File: src/rtl/gb_irq_ctrl.sv
// Game Boy style interrupt controller: IF/IE registers, rising-edge capture and lowest-index priority vector.
// Define IRQ_SYNC_EN to pass irq_i through a two-flop synchronizer (adds 2 cycles of set latency).
module gb_irq_ctrl #(
    parameter int          NUM_IRQ = 5,
    parameter logic [15:0] IF_ADDR = 16'hFF0F,
    parameter logic [15:0] IE_ADDR = 16'hFFFF
) (
    input  logic               clk,
    input  logic               reset,
    input  logic [15:0]        addr,
    input  logic [7:0]         data_i,
    input  logic               wren,
    output logic [7:0]         data_o,
    output logic               sel_o,
    input  logic [NUM_IRQ-1:0] irq_i,
    input  logic               clear_interrupt_flag,
    output logic [7:0]         reg_IF,
    output logic [7:0]         reg_IE,
    output logic               irq_pending,
    output logic [15:0]        irq_vector
);

    logic [NUM_IRQ-1:0] r_if;
    logic [NUM_IRQ-1:0] r_prev;
    logic [7:0]         r_ie;

    logic [NUM_IRQ-1:0] w_src;
    logic [NUM_IRQ-1:0] w_rise;
    logic [NUM_IRQ-1:0] w_active;
    logic [NUM_IRQ-1:0] w_if_wr;
    logic [NUM_IRQ-1:0] w_wr_active;
    logic [NUM_IRQ-1:0] w_clr_mask;
    logic [NUM_IRQ-1:0] w_if_next;
    logic [7:0]         w_if_full;
    logic [2:0]         w_idx;
    logic               w_if_sel;
    logic               w_ie_sel;

`ifdef IRQ_SYNC_EN
    logic [NUM_IRQ-1:0] r_sync1;
    logic [NUM_IRQ-1:0] r_sync2;

    always_ff @(posedge clk or negedge reset) begin
        if (!reset) begin
            r_sync1 <= '0;
            r_sync2 <= '0;
        end else begin
            r_sync1 <= irq_i;
            r_sync2 <= r_sync1;
        end
    end

    assign w_src = r_sync2;
`else
    assign w_src = irq_i;
`endif

    assign w_if_sel = (addr == IF_ADDR);
    assign w_ie_sel = (addr == IE_ADDR);
    assign sel_o    = w_if_sel | w_ie_sel;

    assign w_rise   = w_src & ~r_prev;
    assign w_active = r_if & r_ie[NUM_IRQ-1:0];

    // CPU write lands first, the acknowledge then clears the lowest enabled bit of the written value.
    always_comb begin
        w_if_wr = r_if;
        if (wren && w_if_sel) begin
            w_if_wr = data_i[NUM_IRQ-1:0];
        end
    end

    assign w_wr_active = w_if_wr & r_ie[NUM_IRQ-1:0];
    assign w_clr_mask  = clear_interrupt_flag ? (w_wr_active & (~w_wr_active + NUM_IRQ'(1))) : '0;
    assign w_if_next   = (w_if_wr & ~w_clr_mask) | w_rise;

    always_ff @(posedge clk or negedge reset) begin
        if (!reset) begin
            r_if   <= '0;
            r_prev <= '0;
            r_ie   <= 8'h00;
        end else begin
            r_if   <= w_if_next;
            r_prev <= w_src;
            if (wren && w_ie_sel) begin
                r_ie <= data_i;
            end
        end
    end

    // Scanning downward leaves the lowest set index as the winner.
    always_comb begin
        w_idx = '0;
        for (int i = NUM_IRQ - 1; i >= 0; i--) begin
            if (w_active[i]) begin
                w_idx = 3'(i);
            end
        end
    end

    assign irq_pending = |w_active;
    assign irq_vector  = irq_pending ? (16'h0040 + {10'd0, w_idx, 3'd0}) : 16'h0000;

    always_comb begin
        w_if_full = 8'hFF;
        w_if_full[NUM_IRQ-1:0] = r_if;
    end

    assign reg_IF = w_if_full;
    assign reg_IE = r_ie;

    always_comb begin
        data_o = 8'h00;
        if (w_if_sel) begin
            data_o = w_if_full;
        end else if (w_ie_sel) begin
            data_o = r_ie;
        end
    end

endmodule
File: config.mk
export PLATFORM = asap7
export DESIGN_NAME = gb_irq_ctrl
export DESIGN_NICKNAME = d
export VERILOG_FILES = /design/src/rtl/gb_irq_ctrl.sv
export SDC_FILE = /design/constraint.sdc
export NUM_CORES = 1
export LEC_CHECK = 0
export BUFFER_PORTS_ARGS = -buffer_cell BUFx4_ASAP7_75t_R
export CAP_MARGIN = 5
export CORE_ASPECT_RATIO = 1.5
export CORE_UTILIZATION = 49
export CORNER = TC
export DETAILED_ROUTE_END_ITERATION = 8
export GPL_TIMING_DRIVEN = 0
export PLACE_DENSITY_LB_ADDON = 0.2
export SYNTH_ARGS = -nofsm -noshare
export SYNTH_HDL_FRONTEND = slang
export SYNTH_SLANG_ARGS = --single-unit
File: constraint.sdc
# times in ps, capacitances in fF
create_clock -name clk -period 415 [get_ports clk]
set_input_delay 20.75 -clock clk [delete_from_list [all_inputs] [get_ports clk]]
set_output_delay 20.75 -clock clk [all_outputs]
set_load 10 [all_outputs]
==> metrics.yaml, run 1 <==
power_and_ir_drop:
  seq_power_share: 0.368
  ir_drop_uv: 2040
  switchingPower_w: 0.0000489
  pwr-share-comb: 0.389
  p_int_w: 0.0000803
  sw_frac_of_total: 0.378
  power_density_nw_per_um2: 4640
  pwr-share-clk: 0.244
  p_leak_nw: 26.3
timing:
  worstMarginPinSlew_ps: 124
  fin_crit_sh: 0.760
  maxSlewHeadroom: 0.613
  min_period_ps: 315
  hold_viol: 0
  tns_ps: 0
  hold-worst-slack_ps: 1.81
  max_freq_ghz: 3.17
  slew_viol_final: 0
  finalSetupViolations: 0
  grt_setup_unrepaired: "false"
  skew_ps: 3.05
placement:
  placedCellCount: 272
  port_buffers: 59
  dp_hpwl_um: 369
  finalWeightedCongestion: 0.517
floorplanning:
  rows: 26
  ios: 75
  initial_utilization: 0.513
  dieArea_um2: 63.6
  fp.dieH_um: 9.28
  floorplan.core_area_um2: 33.7
  fp.dieW_um: 6.85
global_route:
  grt_first_pass_wirelength_um: 728
  grt_overflow_total: 0
  grt_max_degree: 19
  grt.total_usage: 0.0869
  grt_pass1_vias: 1668
detailed_routing:
  num_vias: 1613
  ant_nets: 0
  routed_wl_um: 439
  dr.pass1.iters: 4
  drt_iter0_drc: 26
  post-route-drc-count: 0
  wl_per_cell_um: 1.50
  vias_per_cell: 5.51
setup_path:
  slowest_delay_ps: 79
  cp-end-kind: "output pin"
  cp_cell_sequence: "INVx1, AOI21x1, OA211x2, OAI21x1, BUFx2, BUFx4"
  path_class: "reg2out"
  slowest_stage: "DFFASRHQNx1"
  critPathRequiredTime_ps: 394
  startpoint_type: "flop"
  critPathArrivalTime_ps: 295
  crit_fanout: 4
final_layout:
  area_growth_pct: 60.8
  nets: 275
  fill_cells: 161
  drive_above_1_share: 0.469
  stdcell_count: 293
  utilization: 0.825
  diodes: 0
clock_network:
  clock-sinks: 18
  cts_setup_buffers: 0
  cts_tree: "built"
  postCtsResizedCells: 0
  htree_levels: 1
  cts_buffer_depth: 2
  cts_inserted_buffers: 3
  cts-hold-fix-buffers: 17
  clockRootBuffer: "BUFx2"
  clk_latency_ps: 45
  path_clk_slew_ps: 31
synthesis:
  synth_warnings: 1
  syn-cell-area_um2: 17.3
  syn_area_per_cell_um2: 0.133
  synth-seq-cells: 18
  synth_top_area_frac: 0.394
  yosys_most_used_dff: "DFFASRHQNx1"
  ys_top_cells_by_count: "BUFx2, DFFASRHQNx1, INVx1, NOR2x1, AO21x1"
  yosysSeqAreaShare: 0.394
  ys_types: 28
  async_flop_share: 1.00
  synth.top_cells.by_area: "DFFASRHQNx1, BUFx2, NOR2x1"
  synthCells: 130
  synth_top_area_cell: "DFFASRHQNx1"
run_status:
  outcome: "completed"
min_path:
  min_path_type: "in2reg"
job:
  drv_cap: 0
-- layout by cell type, fill, tap and decap left out, drive strengths merged, types with 3 or more instances in the layout --
master	instances
AND5	3
INV	17
AND3	3
BUF	100
AOI21	4
NOR2	10
OA21	3
TIELO	12
AO21	9
AND4	5
AO32	3
NAND2	8
OAI21	5
OAI22	5
OR2	3
DFFASRHQN	18
TIEHI	21
-- layer usage --
layer,routed length [µm],up-vias,global-route usage
M1,-,618,-
M2,122,825,0.146
M3,227,132,0.190
M7,0,-,0
M5,27,0,0.0355
M4,61,38,0.0504
M6,0,0,0
-- cell type report --
class                           instances  area (µm²)  share of cell area
Inverter                               17       0.744              0.0267
Tie cell                               33        1.44              0.0519
Clock buffer                            4       0.394              0.0141
Sequential cell                        18        6.82               0.245
Multi-Input combinational cell         73        8.05               0.289
Buffer                                 20        1.60              0.0576
Tap cell                               52        1.52              0.0545
Timing Repair Buffer                   76        7.26               0.261
-- cells by family after synthesis --
group	after synthesis	synth area share
buf+inv	37	0.136
simple gates	37	0.218
compound gates	36	0.247
flops	18	0.394
other cells	2	0.00505
-- path summary, 6_finish.rpt --
kind / startpoint / end / slack [ps] / depth (start not counted)
max: reg_IE[1] / irq_vector[6] / 100 / 6
min: data_i[1] / reg_IE[1] / 2 / 2
max reg2reg: reg_IE[0] / r_if[4] / 171 / 7
min reg2reg: r_prev[1] / r_if[1] / 60 / 1
max in group asynchronous: reset / r_prev[3] / 374 / 3
min in group asynchronous: reset / r_prev[1] / 15 / 3
-- sequential cells by signal, summed over array words and instances, names as in the netlist --
name    cells
r_if        5
r_prev      5
reg_IE      8
-- power groups by stage --
stage	sequential [W]	combinational, W	clock [W]
floorplan	0.0000484	0.0000313	0
global placement	0.0000488	0.0000468	0
detailed placement	0.0000489	0.0000472	0
CTS	0.0000475	0.0000499	0.0000312
global route	0.0000476	0.0000518	0.0000324
finish	0.0000475	0.0000502	0.0000315
-- through the flow --
step                setup WS, ps  total power [W]  area [µm²]
floorplan                   94.8        0.0000798        18.7
global placement             139        0.0000956        26.2
detailed placement           139        0.0000960        26.2
CTS                          101         0.000129        27.8
global route                88.7         0.000132        27.8
finish                      99.6         0.000129        27.8
-- critical path: cells and delay by family (launching register included) --
family / cells / cell delay (ps)
flops: 1 / 79
buf+inv: 3 / 90
compound gates: 3 / 79
Power figures use the tool's default switching activity.
==> run 2: changes to the inputs <==
--- a/config.mk
+++ b/config.mk
@@ -5,10 +5,11 @@
 export SDC_FILE = /design/constraint.sdc
 export NUM_CORES = 1
 export LEC_CHECK = 0
+export ABC_AREA = 1
 export BUFFER_PORTS_ARGS = -buffer_cell BUFx4_ASAP7_75t_R
 export CAP_MARGIN = 5
 export CORE_ASPECT_RATIO = 1.5
-export CORE_UTILIZATION = 49
+export CORE_UTILIZATION = 43
 export CORNER = TC
 export DETAILED_ROUTE_END_ITERATION = 8
 export GPL_TIMING_DRIVEN = 0
==> constraint.sdc (replaced) <==
# times in ps, capacitances in fF
create_clock -name clk -period 285 [get_ports clk]
set_input_delay 14.25 -clock clk [delete_from_list [all_inputs] [get_ports clk]]
set_output_delay 14.25 -clock clk [all_outputs]
set_load 10 [all_outputs]
==> run 2 against run 1 <==
Net effect:
- final area increased by 8.1%
- total power increased by 12%
- clock power increased by 49%
- core utilization decreased by 14 points
- first-iteration DRC count increased by 3.8%
- global-route usage decreased by 1.4 points
- clock skew increased by 0.53 ps
- setup slack got worse by 87 ps
- clock-buffer cell count unchanged
- synthesized cell count increased by 18%
- cell count increased by 10%
- critical path type unchanged
- synthesized area increased by 11%
==> metrics.yaml, run 2 <==
run_status:
  outcome: "completed"  # unchanged
setup_path:
  path_class: "reg2out"  # unchanged
  slowest_stage: "DFFASRHQNx1"  # unchanged
  cp-end-kind: "output pin"  # unchanged
  cp_cell_sequence: "INVx2, NAND2x1, OA21x2, INVx1, NOR2x1, OAI21x1, BUFx3, BUFx6f"  # was INVx1, AOI21x1, OA211x2, OAI21x1, BUFx2, BUFx4
  critPathRequiredTime_ps: 271  # was 394 ps
  crit_fanout: 3  # was 4
  critPathArrivalTime_ps: 258  # was 295 ps
  slowest_delay_ps: 69  # was 79 ps
  startpoint_type: "flop"  # unchanged
  worstRegToRegCells: 5  # was 7
clock_network:
  cts_inserted_buffers: 3  # unchanged
  clockRootBuffer: "BUFx2"  # unchanged
  clock-sinks: 18  # unchanged
  path_clk_slew_ps: 33  # was 31 ps
  cts_buffer_depth: 2  # unchanged
  cts_tree: "built"  # unchanged
  clk_latency_ps: 46  # was 45 ps
  htree_levels: 1  # unchanged
synthesis:
  yosysMostFrequentCell: "INVx1"
  synth_top_area_frac: 0.354  # was 0.394
  synth.top_cells.by_area: "DFFASRHQNx1, NAND2x1, AO21x1"  # was DFFASRHQNx1, BUFx2, NOR2x1
  ys_top_cells_by_count: "INVx1, DFFASRHQNx1, BUFx2, NAND2x1, AO21x1"  # was BUFx2, DFFASRHQNx1, INVx1, NOR2x1, AO21x1
  synthCells: 153  # was 130
  ys_types: 25  # was 28
  syn_area_per_cell_um2: 0.126  # was 0.133 µm²
  yosys_most_used_dff: "DFFASRHQNx1"  # unchanged
  synth_top_area_cell: "DFFASRHQNx1"  # unchanged
  syn-cell-area_um2: 19.3  # was 17.3 µm²
  synth_warnings: 1  # unchanged
  synth-seq-cells: 18  # unchanged
  async_flop_share: 1.00  # unchanged
  yosysSeqAreaShare: 0.354  # was 0.394
min_path:
  hold_depth: 4  # was 2
  min_path_type: "in2reg"  # unchanged
final_layout:
  nets: 297  # was 275
  layout_common_cells: "BUFx4, BUFx2, TIEHIx1"  # unchanged
  area_growth_pct: 56.2  # was 60.8%
  largest_register_ffs: 8  # unchanged
  layout_commonest_cell: "BUFx4"  # unchanged
  utilization: 0.688  # was 0.825
  drive_above_1_share: 0.460  # was 0.469
  fill_cells: 260  # was 161
  diodes: 0  # unchanged
timing:
  fin_crit_sh: 0.956
  maxSlewHeadroom: 0.754  # was 0.613
  skew_ps: 3.58  # was 3.05 ps
  slew_viol_final: 0  # unchanged
  tns_ps: 0  # unchanged
  max_freq_ghz: 3.67
  hold_viol: 0  # unchanged
  min_period_ps: 273
  worstMarginPinSlew_ps: 78.6  # was 124 ps
  grt_setup_unrepaired: "false"  # unchanged
  finalSetupViolations: 0  # unchanged
placement:
  dp_hpwl_um: 377  # was 369 µm
  finalWeightedCongestion: 0.517  # about the same
  port_buffers: 59  # unchanged
detailed_routing:
  vias_per_cell: 5.16  # was 5.51
  num_vias: 1667  # was 1613
  ant_nets: 0  # unchanged
  routed_wl_um: 435  # was 439 µm
  wl_m3_um: 226  # was 227 µm
  dr.pass1.iters: 2  # was 4
  wl_m4_um: 45  # was 61 µm
  post-route-drc-count: 0  # unchanged
  highest_layer: "M5"  # unchanged
  wl_per_cell_um: 1.35  # was 1.50 µm
  drt-m2-wl_um: 125  # was 122 µm
  drt_iter0_drc: 27  # was 26
power_and_ir_drop:
  ir_drop_uv: 2190  # was 2040 µV
  power_density_nw_per_um2: 4800  # was 4640 nW/µm²
  p_leak_nw: 29.7  # was 26.3 nW
floorplanning:
  rows: 30  # was 26
  floorplan.core_area_um2: 43.7  # was 33.7 µm²
  fp.dieW_um: 7.46  # was 6.85 µm
  fp.dieH_um: 10.2  # was 9.28 µm
  ios: 75  # unchanged
  dieArea_um2: 76.1  # was 63.6 µm²
  initial_utilization: 0.440  # was 0.513
global_route:
  grt.total_usage: 0.0729  # was 0.0869
  grt_first_pass_wirelength_um: 705  # was 728 µm
  grt_pass1_vias: 1664  # was 1668
  grt_overflow_total: 0  # unchanged
  grt_max_degree: 19  # unchanged
job:
  drv_cap: 0  # unchanged
[run 2: metrics by stage]
step | setup slack, ps | instances | hold WS, ps | area [µm²] | total power [W]
floorplan | 2.79 | 184 | -6.91 | 20.7 | 0.0000798
global placement | 32.3 | 303 | 23.8 | 28.4 | 0.0000958
detailed placement | 33.1 | 303 | 23.8 | 28.4 | 0.0000960
CTS | 0.569 | 321 | 2.50 | 29.9 | 0.000144
global route | 0.0317 | 323 | 2.12 | 30.1 | 0.000149
finish | 12.5 | 323 | 3.74 | 30.1 | 0.000144
[run 2: layer usage]
metal  vias up  global-route usage
M7           -                   0
M6           0                   0
M5           0              0.0456
M4          47              0.0341
M3         112               0.158
M2         837               0.119
M1         671                   -
[run 2: what timing repair did]
| action | CTS | global route |
|---|---|---|
| endpoints found under the hold margin | 28 | 2 |
| pin swaps | 0 | 1 |
| resized for setup | 1 | 3 |
| hold buffers | 12 | 2 |
| endpoints found under the setup margin | 3 | 2 |
| setup buffers | 2 | 0 |
[run 2: report_power, final]
part	internal, W	switching (W)	total [W]
Combinational	0.0000180	0.0000266	0.0000446
Sequential	0.0000524	0.000000424	0.0000529
Clock	0.0000226	0.0000243	0.0000470
[run 2: area by class of cell]
class / count / area [µm²] / area share
Timing Repair Buffer: 75 / 7.28 / 0.242
Buffer: 20 / 1.59 / 0.0528
Tie cell: 33 / 1.44 / 0.0480
Inverter: 19 / 0.875 / 0.0291
Tap cell: 60 / 1.75 / 0.0581
Multi-Input combinational cell: 94 / 9.94 / 0.330
Clock buffer: 4 / 0.394 / 0.0131
Sequential cell: 18 / 6.82 / 0.227
[run 2: kinds of logic after synthesis]
logic type	count (synthesis)	synth area share
flip-flops	18	0.354
other	2	0.00454
buffers and inverters	39	0.125
AND/OR/NAND/NOR	56	0.309
AO/OA/AOI/OAI	38	0.207
[run 2: worst max-delay path, delay by kind of cell (launching register included)]
family	cells	cell delay, ps
AO/OA/AOI/OAI	2	42
buffers and inverters	4	66
flip-flops	1	69
AND/OR/NAND/NOR	2	33
[run 2: final timing paths]
kind                            slack [ps]                  from       endpoint
worst max-delay path                    12               r_if[2]  irq_vector[6]
worst min-delay path                     4  clear_interrupt_flag        r_if[3]
worst max register to register          85             reg_IE[0]        r_if[3]
worst min register to register          59             r_prev[0]        r_if[0]
max in group asynchronous              254                 reset      reg_IE[2]
min in group asynchronous                8                 reset      reg_IE[1]
